## src/rtl/controlador_disco_pkg.sv

```systemverilog
// Shared definitions for the disk boot/load controller.
// Holds the controller state encoding and the disk address/data widths that
// are also used by the disk ROM and the PC, plus the range-check helper.
package controlador_disco_pkg;

    localparam int DISK_ADDR_W = 26;
    localparam int DATA_W      = 32;

    typedef enum logic [1:0] {
        ST_IDLE  = 2'd0,
        ST_READ  = 2'd1,
        ST_WRITE = 2'd2,
        ST_DONE  = 2'd3
    } estado_t;

    // True when base+len runs past the disk end. The sum is one bit wider
    // than the address, so a request near the top of the space cannot wrap.
    function automatic logic fuera_de_rango(
        input logic [DISK_ADDR_W-1:0] base,
        input logic [DISK_ADDR_W-1:0] len_ext,
        input logic [DISK_ADDR_W:0]   size
    );
        return ({1'b0, base} + {1'b0, len_ext}) > size;
    endfunction

endpackage

```

## src/rtl/controlador_disco_if.sv

```systemverilog
// Bus bundle between the load controller, its requester (CPU/OS), the disk
// ROM and the instruction-memory write port.
//   master : requester/disk side  (drives start, bases, length, abort, disk_data)
//   slave  : controller side      (drives disk_addr, mem_*, busy, done, error,
//                                   words_copied)
interface controlador_disco_if #(
    parameter int MEM_ADDR_W = 10,
    parameter int LEN_W      = 16
);
    import controlador_disco_pkg::*;

    logic                   start;
    logic [DISK_ADDR_W-1:0] src_base;
    logic [MEM_ADDR_W-1:0]  dst_base;
    logic [LEN_W-1:0]       length;
    logic                   abort;
    logic [DISK_ADDR_W-1:0] disk_addr;
    logic [DATA_W-1:0]      disk_data;
    logic [MEM_ADDR_W-1:0]  mem_addr;
    logic [DATA_W-1:0]      mem_data;
    logic                   mem_we;
    logic                   busy;
    logic                   done;
    logic                   error;
    logic [LEN_W-1:0]       words_copied;

    modport master (
        output start, src_base, dst_base, length, abort, disk_data,
        input  disk_addr, mem_addr, mem_data, mem_we, busy, done, error, words_copied
    );

    modport slave (
        input  start, src_base, dst_base, length, abort, disk_data,
        output disk_addr, mem_addr, mem_data, mem_we, busy, done, error, words_copied
    );

endinterface

```

## src/rtl/controlador_disco_contador_latencia.sv

```systemverilog
// Loadable down-counter that times the disk access.
// Ports: clock_i/reset_i (async active-high), load_i reloads LATENCY-1,
// en_i counts down while the access is in progress, ready_o is high on the
// last cycle of the access (combinational from the count).
module contador_latencia #(
    parameter int LATENCY = 1
) (
    input  logic clock_i,
    input  logic reset_i,
    input  logic load_i,
    input  logic en_i,
    output logic ready_o
);

    localparam int              CNT_W = (LATENCY > 1) ? $clog2(LATENCY) : 1;
    localparam logic [CNT_W-1:0] CARGA = CNT_W'(LATENCY - 1);

    logic [CNT_W-1:0] cnt_q;
    logic [CNT_W-1:0] cnt_d;

    assign ready_o = en_i && (cnt_q == {CNT_W{1'b0}});

    // Next count: reload on a new access, otherwise count down to zero.
    always_comb begin
        cnt_d = cnt_q;
        if (load_i) begin
            cnt_d = CARGA;
        end else if (en_i && (cnt_q != {CNT_W{1'b0}})) begin
            cnt_d = cnt_q - {{(CNT_W-1){1'b0}}, 1'b1};
        end else begin
            cnt_d = cnt_q;
        end
    end

    // Count register.
    always_ff @(posedge clock_i or posedge reset_i) begin
        if (reset_i) begin
            cnt_q <= {CNT_W{1'b0}};
        end else begin
            cnt_q <= cnt_d;
        end
    end

endmodule

```

## src/rtl/controlador_disco.sv

```systemverilog
// Boot/load controller: copies `length` words from the disk ROM, starting at
// src_base, into instruction memory starting at dst_base, one word per
// DISK_LATENCY+1 cycles.
// Ports: clock, reset (async active-high), bus (slave side of
// controlador_disco_if: request/abort in, disk address out / data in,
// instruction-memory write port and busy/done/error/words_copied status out).
// All bus outputs are registered.
module controlador_disco
    import controlador_disco_pkg::*;
#(
    parameter int DISK_SIZE    = 16,
    parameter int DISK_LATENCY = 1,
    parameter int MEM_ADDR_W   = 10,
    parameter int LEN_W        = 16
) (
    input  logic                clock,
    input  logic                reset,
    controlador_disco_if.slave  bus
);

    localparam int                  AW        = DISK_ADDR_W;
    localparam logic [AW:0]         SIZE_EXT  = DISK_SIZE[AW:0];
    localparam logic [LEN_W-1:0]    UNO       = {{(LEN_W-1){1'b0}}, 1'b1};

    estado_t                state_q, state_d;
    logic [AW-1:0]          src_q, src_d;
    logic [MEM_ADDR_W-1:0]  dst_q, dst_d;
    logic [LEN_W-1:0]       len_q, len_d;
    logic [LEN_W-1:0]       wc_q, wc_d;
    logic                   rechazo_q, rechazo_d;

    logic [AW-1:0]          disk_addr_q, disk_addr_d;
    logic [MEM_ADDR_W-1:0]  mem_addr_q, mem_addr_d;
    logic [DATA_W-1:0]      mem_data_q, mem_data_d;
    logic                   mem_we_q, mem_we_d;
    logic                   busy_q, busy_d;
    logic                   done_q, done_d;
    logic                   error_q, error_d;

    logic                   lat_load_s;
    logic                   lat_ready_s;

    // Reload the latency counter on every entry into READ.
    assign lat_load_s = (state_d == ST_READ) && (state_q != ST_READ);

    contador_latencia #(
        .LATENCY (DISK_LATENCY)
    ) u_contador_latencia (
        .clock_i (clock),
        .reset_i (reset),
        .load_i  (lat_load_s),
        .en_i    (state_q == ST_READ),
        .ready_o (lat_ready_s)
    );

    // State register and request/progress registers.
    always_ff @(posedge clock or posedge reset) begin
        if (reset) begin
            state_q   <= ST_IDLE;
            src_q     <= {AW{1'b0}};
            dst_q     <= {MEM_ADDR_W{1'b0}};
            len_q     <= {LEN_W{1'b0}};
            wc_q      <= {LEN_W{1'b0}};
            rechazo_q <= 1'b0;
        end else begin
            state_q   <= state_d;
            src_q     <= src_d;
            dst_q     <= dst_d;
            len_q     <= len_d;
            wc_q      <= wc_d;
            rechazo_q <= rechazo_d;
        end
    end

    // Next-state logic: request acceptance, per-word sequencing and abort.
    always_comb begin
        state_d   = state_q;
        src_d     = src_q;
        dst_d     = dst_q;
        len_d     = len_q;
        wc_d      = wc_q;
        rechazo_d = rechazo_q;
        case (state_q)
            ST_IDLE: begin
                if (bus.start) begin
                    src_d     = bus.src_base;
                    dst_d     = bus.dst_base;
                    len_d     = bus.length;
                    wc_d      = {LEN_W{1'b0}};
                    rechazo_d = 1'b0;
                    if (bus.length == {LEN_W{1'b0}}) begin
                        state_d = ST_DONE;
                    end else if (fuera_de_rango(bus.src_base, AW'(bus.length), SIZE_EXT)) begin
                        rechazo_d = 1'b1;
                        state_d   = ST_DONE;
                    end else begin
                        state_d = ST_READ;
                    end
                end else begin
                    state_d = ST_IDLE;
                end
            end
            ST_READ: begin
                if (bus.abort) begin
                    state_d = ST_IDLE;
                end else if (lat_ready_s) begin
                    state_d = ST_WRITE;
                end else begin
                    state_d = ST_READ;
                end
            end
            ST_WRITE: begin
                // The write in this cycle always lands, even when aborted.
                wc_d = wc_q + UNO;
                if (bus.abort) begin
                    state_d = ST_IDLE;
                end else if ((wc_q + UNO) == len_q) begin
                    state_d = ST_DONE;
                end else begin
                    state_d = ST_READ;
                end
            end
            ST_DONE: begin
                state_d = ST_IDLE;
            end
            default: begin
                state_d = ST_IDLE;
            end
        endcase
    end

    // Output next values, derived from the state being entered so that the
    // registered outputs line up with that state.
    always_comb begin
        busy_d      = (state_d == ST_READ) || (state_d == ST_WRITE);
        mem_we_d    = (state_d == ST_WRITE);
        done_d      = (state_d == ST_DONE);
        error_d     = (state_d == ST_DONE) && rechazo_d;
        disk_addr_d = (state_d == ST_READ)
                      ? (src_d + {{(AW-LEN_W){1'b0}}, wc_d})
                      : disk_addr_q;
        // Destination address wraps modulo the memory size by truncation.
        mem_addr_d  = (state_d == ST_WRITE)
                      ? (dst_q + MEM_ADDR_W'(wc_q))
                      : mem_addr_q;
        mem_data_d  = (state_d == ST_WRITE) ? bus.disk_data : mem_data_q;
    end

    // Output registers.
    always_ff @(posedge clock or posedge reset) begin
        if (reset) begin
            busy_q      <= 1'b0;
            mem_we_q    <= 1'b0;
            done_q      <= 1'b0;
            error_q     <= 1'b0;
            disk_addr_q <= {AW{1'b0}};
            mem_addr_q  <= {MEM_ADDR_W{1'b0}};
            mem_data_q  <= {DATA_W{1'b0}};
        end else begin
            busy_q      <= busy_d;
            mem_we_q    <= mem_we_d;
            done_q      <= done_d;
            error_q     <= error_d;
            disk_addr_q <= disk_addr_d;
            mem_addr_q  <= mem_addr_d;
            mem_data_q  <= mem_data_d;
        end
    end

    assign bus.busy         = busy_q;
    assign bus.mem_we       = mem_we_q;
    assign bus.done         = done_q;
    assign bus.error        = error_q;
    assign bus.disk_addr    = disk_addr_q;
    assign bus.mem_addr     = mem_addr_q;
    assign bus.mem_data     = mem_data_q;
    assign bus.words_copied = wc_q;

endmodule

```

## src/flat_wrapper.sv

```systemverilog
// flat-port wrapper written by rule: the top's interface ports become plain ports
module controlador_disco_flat import controlador_disco_pkg::*;
#(
    parameter int DISK_SIZE    = 16,
    parameter int DISK_LATENCY = 1,
    parameter int MEM_ADDR_W   = 10,
    parameter int LEN_W        = 16
)
  (clock, reset, bus_start, bus_src_base, bus_dst_base, bus_length, bus_abort, bus_disk_data, bus_disk_addr, bus_mem_addr, bus_mem_data, bus_mem_we, bus_busy, bus_done, bus_error, bus_words_copied);
  controlador_disco_if #(.MEM_ADDR_W(MEM_ADDR_W), .LEN_W(LEN_W)) bus_i ();
  input  logic clock;
  input  logic reset;
  input wire logic [$bits(bus_i.start)-1:0] bus_start;
  input wire logic [$bits(bus_i.src_base)-1:0] bus_src_base;
  input wire logic [$bits(bus_i.dst_base)-1:0] bus_dst_base;
  input wire logic [$bits(bus_i.length)-1:0] bus_length;
  input wire logic [$bits(bus_i.abort)-1:0] bus_abort;
  input wire logic [$bits(bus_i.disk_data)-1:0] bus_disk_data;
  output wire logic [$bits(bus_i.disk_addr)-1:0] bus_disk_addr;
  output wire logic [$bits(bus_i.mem_addr)-1:0] bus_mem_addr;
  output wire logic [$bits(bus_i.mem_data)-1:0] bus_mem_data;
  output wire logic [$bits(bus_i.mem_we)-1:0] bus_mem_we;
  output wire logic [$bits(bus_i.busy)-1:0] bus_busy;
  output wire logic [$bits(bus_i.done)-1:0] bus_done;
  output wire logic [$bits(bus_i.error)-1:0] bus_error;
  output wire logic [$bits(bus_i.words_copied)-1:0] bus_words_copied;
  assign bus_i.start = bus_start;
  assign bus_i.src_base = bus_src_base;
  assign bus_i.dst_base = bus_dst_base;
  assign bus_i.length = bus_length;
  assign bus_i.abort = bus_abort;
  assign bus_i.disk_data = bus_disk_data;
  assign bus_disk_addr = bus_i.disk_addr;
  assign bus_mem_addr = bus_i.mem_addr;
  assign bus_mem_data = bus_i.mem_data;
  assign bus_mem_we = bus_i.mem_we;
  assign bus_busy = bus_i.busy;
  assign bus_done = bus_i.done;
  assign bus_error = bus_i.error;
  assign bus_words_copied = bus_i.words_copied;
  controlador_disco #(.DISK_SIZE(DISK_SIZE), .DISK_LATENCY(DISK_LATENCY), .MEM_ADDR_W(MEM_ADDR_W), .LEN_W(LEN_W)) u_core (.clock(clock), .reset(reset), .bus(bus_i));
endmodule
```

## config.mk

```make
export PLATFORM = ihp-sg13g2
export DESIGN_NAME = controlador_disco_flat
export DESIGN_NICKNAME = d
export VERILOG_FILES = /design/src/rtl/controlador_disco_pkg.sv /design/src/rtl/controlador_disco_if.sv /design/src/rtl/controlador_disco_contador_latencia.sv /design/src/rtl/controlador_disco.sv /design/src/flat_wrapper.sv
export SDC_FILE = /design/constraint.sdc
export NUM_CORES = 1
export LEC_CHECK = 0
export BUFFER_PORTS_ARGS = -buffer_cell sg13g2_buf_2
export CAP_MARGIN = 20
export CORE_MARGIN = 25
export CORE_UTILIZATION = 50
export DETAILED_ROUTE_END_ITERATION = 6
export GPL_ROUTABILITY_DRIVEN = 0
export PLACE_DENSITY = 0.85
export SYNTH_ARGS = -nofsm -noshare
export SYNTH_HDL_FRONTEND = slang
export SYNTH_HIERARCHICAL = 1
export SYNTH_SLANG_ARGS = --single-unit
```

## constraint.sdc

```tcl
create_clock -name clock -period 3.32 [get_ports clock]
set_clock_uncertainty 0.1 [all_clocks]
set_input_delay 0.664 -clock clock [delete_from_list [all_inputs] [get_ports clock]]
set_output_delay 0.664 -clock clock [all_outputs]
set_load 0.01 [all_outputs]
```

==> results of run 1 <==
cell type report:
class	count	area [um2]	share of cell area
multi-input combinational	646	7280	0.397
clock inverter	16	87.1	0.00475
inverter	53	294	0.0160
clock buffer	49	1500	0.0820
sequential	144	7050	0.385
timing repair buffer	245	2110	0.115
through the flow:
step                      std cells  hold slack, ns  setup slack (ns)
after floorplan                 923           0.159             0.435
after detailed placement       1088           0.170           -0.0184
after global routing           1153           0.188             0.115
after CTS                      1153           0.176             0.378
after global placement         1088           0.170             0.108
final                          1153           0.176             0.318
layer usage:
metal	GRT usage	vias up	share of wire
Metal3	0.142	221	0.44
Metal2	0.224	3379	0.51
Metal5	0	-	0.00093
Metal1	-	3686	-
Metal4	0.00542	6	0.042
logic make-up after synthesis:
group / Yosys count / share of synthesized area
and+or+nand+nor: 285 / 0.160
AOI/OAI and AO/OA: 185 / 0.117
DFF: 144 / 0.446
buffers and inverters: 133 / 0.0930
muxes: 91 / 0.105
xor gates and xnor gates: 85 / 0.0781
cell usage after synthesis, types with 17 or more instances:
library cell / number
and2_1: 20
a21oi_1: 45
mux2_1: 87
nand2b_1: 17
xor2_1: 24
nor2b_1: 22
a21o_1: 18
o21ai_1: 91
nor3_1: 17
xnor2_1: 61
nor2_1: 39
inv_1: 51
or2_1: 17
dfrbpq_1: 144
nand2_1: 83
nand3_1: 22
buf_1: 39
buf_8: 23
layout by cell type, fill, tap and decap left out, types with 5 or more instances in the layout:
master and instances:
xor2_1 24, a21oi_1 45, xnor2_1 61, nand3b_1 7, nor3_1 17, nand2_1 83, and2_1 20, nor2_1 39
buf_1 64, a22oi_1 16, and3_1 5, nand4_1 10, nor2b_1 22, dfrbpq_1 144, buf_8 33, buf_2 180
a21o_1 18, nand3_1 22, nor4_1 12, nand2b_1 17, a221oi_1 11, inv_1 66, o21ai_1 91, or2_1 17
buf_16 16, mux2_1 87
final timing paths:
path | to | start
setup / recovery | u_core/bus.disk_addr[13]$_DFFE_PP0P_ | bus_length[0]
hold / removal | u_core/u_contador_latencia/cnt_q$_DFFE_PP0P_ | u_core/u_contador_latencia/cnt_q$_DFFE_PP0P_
setup reg to reg | u_core/bus.disk_addr[25]$_DFFE_PP0P_ | u_core/state_q[1]$_DFF_PP0_
hold reg to reg | u_core/u_contador_latencia/cnt_q$_DFFE_PP0P_ | u_core/u_contador_latencia/cnt_q$_DFFE_PP0P_
max in group asynchronous | u_core/len_q[13]$_DFFE_PP0P_ | reset
min in group asynchronous | u_core/u_contador_latencia/cnt_q$_DFFE_PP0P_ | reset
registers in the layout, indices dropped and copies added (netlist names):
register                          count
u_core/bus.done                       1
u_core/bus.mem_data                  32
u_core/u_contador_latencia/cnt_q      1
u_core/bus.disk_addr                 26
u_core/bus.busy                       1
u_core/bus.mem_we                     1
u_core/src_q                         26
u_core/bus.words_copied              16
u_core/bus.error                      1
u_core/bus.mem_addr                  10
u_core/len_q                         16
u_core/dst_q                         10
u_core/rechazo_q                      1
u_core/state_q                        2
power by group through the flow:
| stage | registers, mW | clock network, mW | logic, mW |
|---|---|---|---|
| 2_1_floorplan | 3.69 | 0 | 1.70 |
| 3_3_place_gp | 3.67 | 0 | 2.24 |
| 3_5_place_dp | 3.69 | 0 | 2.30 |
| 4_1_cts | 3.68 | 2.08 | 2.33 |
| 5_1_grt | 3.74 | 2.17 | 2.54 |
| 6_report | 3.68 | 2.08 | 2.32 |
worst max-delay path: stages:
cell and delay [ns]:
buf_2 0.09, a21o_1 0.13, a221oi_1 0.10, nand3b_1 0.19
a221oi_1 0.28, or2_1 0.18, a221oi_1 0.15, nor3_1 0.19
mux2_1 0.20, nand2b_1 0.08, and4_1 0.12, a21oi_1 0.10
or3_1 0.22, buf_4 0.18, buf_1 0.14, nand2_1 0.08
o21ai_1 0.04
==> impl_results.md, run 1 <==
* Setup violations, final at 0
* Period minus WS final at 3.00 ns
* Startpoint Class: primary input
* Vias at 7292
* Sw Pwr at 2.13 mW
* Worst endpoint required time at 3.45 ns
* Status: complete, but fails checks
* Leakage at 917 nW
* Max_cap viols at 0
* Port Buffers at 175
* Filler cell count at 1571
* Max FO, Critical Path at 8
* Dpl hpwl at 28100 um
* Synth Warn # at 5
* TritonRoute pass-1 iters at 5
* Largest net degree at the start of global routing at 17
* P_int at 5.94 mW
* Quantity of hold-fixing buffers added after cts at 0
* Cell row count at 46
* Setup Crit Path Kind: in -> reg
* Cell taking the most area after synthesis: dfrbpq_1
* Total Power at 8.08 mW
* Sink Count at 144
* Slew headroom at 0.855
* Fin. Hold Viols at 0
* Worst-Skew Late Latency at 0.38 ns
* Iteration-0 DRC Markers at 583
* Clk pwr share at 0.257
* Fmax at 0.333 GHz
* Remaining antenna violation count at 0
* Core Region at 0.0308 mm2
* Seq cells post-synth at 144
* RSZ-0062 raised after global routing: no
* Total GRT Usage at 0.0906
* Syn avg cell area at 17.1 um2
* Vias in the first global route at 7321
* Die H at 228 um
* Setup repair bufs after CTS at 0
* Sequential power share at 0.456
* Actual slew at the worst max-slew pin at 0.363 ns
* Net Sw Frac at 0.264
* # Taps at 0
* Post-Synthesis Cells at 923
* Maximum VDD drop at 10200 uV
* Min-Delay Path Class: reg -> reg
* Initial core utilization at 0.513
* Seq/Total Area, Yosys at 0.446
* Die ar. at 0.0519 mm2
* Post-Syn Nets at 1011
* Root Buffer: buf_8
* Synth Cell Area at 0.0158 mm2
* CTS Buffer Depth at 3
* Yosys cell types at 36
* First-pass GRT wire length at 53400 um
* Total CTS buffers at 49
* H-tree Lvls at 5
* WL final at 35600 um
* Top_reg_cell synth: dfrbpq_1
* WHS Path Cells at 2
* Final Max Tran Viols at 0
* Initial antenna violation count at 0
* Metal2 Wirelength at 18300 um
* WL/cell at 30.9 um
* Post-synth top area share at 0.446
* # diodes at 0
* Drt drc at 0
* Via density at 6.32
* Arr. time, crit path at 3.13 ns
* Layout Cell Area excl Fill at 0.0183 mm2
* Final Cycle Share at 0.904
* CTS tree: built
* P&R area growth vs syn at 16.0%
* Placed instance area at 0.0167 mm2
* Violated checks: max-fanout violations
* Max-fanout violation count at 1
* Final net count at 1227
* Clock transition at path regs at 0.02 ns
* Setup TNS at 0 ns
* Die X at 228 um
* Ports at 176
* Worst r2r path cells at 15
* DR WL Metal4 at 1510 um
* Gate power share at 0.287
* WL Metal3 at 15700 um
* Synth top area cells: dfrbpq_1 (45%), mux2_1 (10%), xnor2_1 (5.6%)
* Share of cells above drive strength 1 at 0.215
* Total global routing overflow at 0
* Crit. End Element: register
* Worst R2R Setup Slack at 0.36 ns
* Fin util at 0.595
* Cts repair resizes at 0
* Power Dens Cells at 441 mW/mm2
Note: power is estimated with default switching activity, not from simulation.
==> run 2: changes to the inputs <==
--- a/config.mk
+++ b/config.mk
@@ -5,13 +5,16 @@
 export SDC_FILE = /design/constraint.sdc
 export NUM_CORES = 1
 export LEC_CHECK = 0
+export ABC_AREA = 1
 export BUFFER_PORTS_ARGS = -buffer_cell sg13g2_buf_2
 export CAP_MARGIN = 20
+export CORE_ASPECT_RATIO = 1.25
 export CORE_MARGIN = 25
 export CORE_UTILIZATION = 50
 export DETAILED_ROUTE_END_ITERATION = 6
 export GPL_ROUTABILITY_DRIVEN = 0
-export PLACE_DENSITY = 0.85
+export MAX_ROUTING_LAYER = Metal4
+export PLACE_DENSITY = 0.86
 export SYNTH_ARGS = -nofsm -noshare
 export SYNTH_HDL_FRONTEND = slang
 export SYNTH_HIERARCHICAL = 1
==> run 2 against run 1 <==
  * The run still ends with max-fanout violations unresolved
  * Synthesized cell count is 1.2% higher
  * Core utilization is 3.7 points higher
  * Global-route usage rose by 3.3 points
  * Sequential share of layout area is 1.2 points higher
  * Register-to-register slack got worse by 0.03 ns
  * Area after synthesis shrank 8.5%
  * Count of clock-buffer cells in the layout stayed put
  * Non-clock buffer count is 3 lower
  * Sequential power down 2%
  * Combinational power fell by 9.5%
  * Highest routed layer is now Metal4
==> impl_results.md, run 2 <==
* First-pass GRT wire length at 49700 um
* P&R area growth vs syn at 22.8%
* Max-fanout violation count at 1
* Synth top area cells: dfrbpq_1 (49%), nand2_1 (8.4%), mux2_1 (6.1%)
* Setup Crit Path Kind: in -> reg
* Net Sw Frac at 0.262
* Initial antenna violation count at 0
* Actual slew at the worst max-slew pin at 0.323 ns
* Max_cap viols at 0
* H-tree Lvls at 5
* WL final at 32900 um
* Most common cell in the netlist: nand2_1
* Gate power share at 0.269
* P_int at 5.74 mW
* Sequential power share at 0.463
* Die X at 202 um
* Top_reg_cell synth: dfrbpq_1
* Worst endpoint required time at 3.46 ns
* Maximum VDD drop at 21400 uV
* Cell Count, Final, Fillers Out at 1213
* Clk pwr share at 0.267
* Syn avg cell area at 15.5 um2
* Dpl hpwl at 25900 um
* Total CTS buffers at 49
* Max FFs per register at 32
* Crit. End Element: register
* Cell total after placement at 1146
* Synth top cells by count: nand2_1 (167), dfrbpq_1 (144), inv_1 (106), nor2_1 (86), a21oi_1 (63)
* Worst Setup SP: bus_length[0]
* Arr. time, crit path at 3.23 ns
* Post-synth top area share at 0.488
* Sink Count at 144
* Commonest non-fill, non-tap cells in the layout: buf_2 (181), nand2_1 (167), dfrbpq_1 (144), inv_1 (121), nor2_1 (86)
* Max FO, Critical Path at 8
* Worst-Skew Late Latency at 0.37 ns
* Largest net degree at the start of global routing at 17
* Status: complete, but fails checks
* Seq cells post-synth at 144
* Fin util at 0.633
* Sw Pwr at 2.04 mW
* Total GRT Usage at 0.124
* Setup violations, final at 0
* Post-Syn Nets at 1022
* Vias in the first global route at 7096
* Post-Synthesis Cells at 934
* Cell row count at 49
* WL/cell at 27.1 um
* Ports at 176
* Fin. Hold Viols at 0
* Leakage at 776 nW
* Drt drc at 0
* # diodes at 0
* TritonRoute pass-1 iters at 5
* Remaining antenna violation count at 0
* Placed instance area at 0.0162 mm2
* Final Max Tran Viols at 0
* RSZ-0062 raised after global routing: no
* Seq/Total Area, Yosys at 0.488
* Total global routing overflow at 0
* Startpoint Class: primary input
* Die H at 240 um
* Violated checks: max-fanout violations
* Min-Delay Path Class: reg -> reg
* Port Buffers at 175
* Period minus WS final at 3.09 ns
* Final net count at 1287
* Total Power at 7.79 mW
* Slew headroom at 0.871
* Share of cells above drive strength 1 at 0.224
* Die ar. at 0.0486 mm2
* CTS Buffer Depth at 3
* Clock transition at path regs at 0.03 ns
* Reg2Reg Launch Point: u_core/bus.words_copied[2]$_DFF_PP0_
* Hold Startpoint: u_core/u_contador_latencia/cnt_q$_DFFE_PP0P_
* CTS tree: built
* Hold Slack at 0.189 ns
* Final Cycle Share at 0.930
* Initial core utilization at 0.515
* Core Region at 0.0281 mm2
* Power Dens Cells at 438 mW/mm2
* Via density at 5.87
* Yosys cell types at 32
* Most common cell after layout, fill and taps aside: buf_2
* Synth Warn # at 5
* Iteration-0 DRC Markers at 377
* Synth Cell Area at 0.0145 mm2
* Root Buffer: buf_8
* Cell taking the most area after synthesis: dfrbpq_1
* Layout Cell Area excl Fill at 0.0178 mm2
* # Taps at 0
* Vias at 7124
* Fmax at 0.324 GHz
## run 2: cell count changes in the layout (fill, tap and decap cells not counted), sizes merged, moves of 18 or more
| cell | change |
|---|---|
| a21o | -18 |
| nand2 | +103 |
| a21oi | +19 |
| mux2 | -42 |
| inv | +56 |
| nor2 | +52 |
| nand2b | +28 |
| o21ai | -37 |
## run 2: layer usage
layer,wire [um],track usage,vias up
Metal1,-,-,3643
Metal2,17500,0.228,3264
Metal3,13700,0.135,217
Metal4,1650,0.00567,0
Metal5,0,-,-
## run 2: layout make-up
class / instances / area [um2]
clock buffers: 49 / 1500
clock inverters: 16 / 87.1
fillers: 1418 / 10300
inverters: 109 / 601
multi-input cells: 653 / 6410
flip-flops and latches: 144 / 7050
repair buffers: 242 / 2120
## run 2: path summary, 6_finish.rpt
check                                                                    end  slack (ns)  cells past startpoint
worst max-delay path                     u_core/bus.disk_addr[3]$_DFFE_PP0P_        0.23                     27
worst min-delay path            u_core/u_contador_latencia/cnt_q$_DFFE_PP0P_        0.19                      2
worst max register to register          u_core/bus.disk_addr[25]$_DFFE_PP0P_        0.33                     21
worst min register to register  u_core/u_contador_latencia/cnt_q$_DFFE_PP0P_        0.19                      2
max in group asynchronous               u_core/bus.words_copied[3]$_DFF_PP0_        1.93                      5
min in group asynchronous       u_core/u_contador_latencia/cnt_q$_DFFE_PP0P_        0.40                      2
## run 2: per-stage QoR
step | setup slack (ns) | setup TNS, ns
floorplan | 0.486 | 0
global placement | 0.0674 | 0
detailed placement | -0.00275 | -0.00275
CTS | 0.238 | 0
global route | 0.0209 | 0
finish | 0.233 | 0
## run 2: cell families after synthesis
kind of cell	Yosys count	share of synthesized area
and+or+nand+nor	420	0.241
AOI/OAI and AO/OA	122	0.0784
muxes	49	0.0614
buffers and inverters	137	0.0695
DFF	144	0.488
xor gates and xnor gates	62	0.0622
## run 2: worst max-delay path, stage by stage
cell      delay (ns)
buf_2           0.06
nand2_1         0.08
o21ai_1         0.19
nand2_1         0.09
nand2_1         0.08
nand2_1         0.08
nand2b_1        0.08
nand2_1         0.10
nand2_1         0.08
nand3b_1        0.12
nand2b_1        0.07
nand3b_1        0.11
nand2_1         0.07
nand2_1         0.06
xnor2_1         0.09
nand3_1         0.08
nor2_1          0.07
nand2_1         0.05
nor3_1          0.13
nand3_1         0.16
nor3_2          0.09
nor2_1          0.07
nor3_2          0.12
buf_2           0.17
buf_2           0.13
nor2_1          0.06
a21oi_1         0.06
## run 2: power groups by stage
stage	sequential [mW]	clock (mW)	combinational [mW]
after CTS	3.61	2.09	2.11
after detailed placement	3.61	0	2.08
after global routing	3.66	2.18	2.31
after global placement	3.60	0	2.01
after floorplan	3.66	0	1.35
final	3.61	2.08	2.10
## run 2: repair_timing
item                                    CTS  global route
resized for setup                         0             0
hold buffers                              0             0
setup buffers                             0             2
endpoints found under the setup margin    0             8
endpoints found under the hold margin     0             0
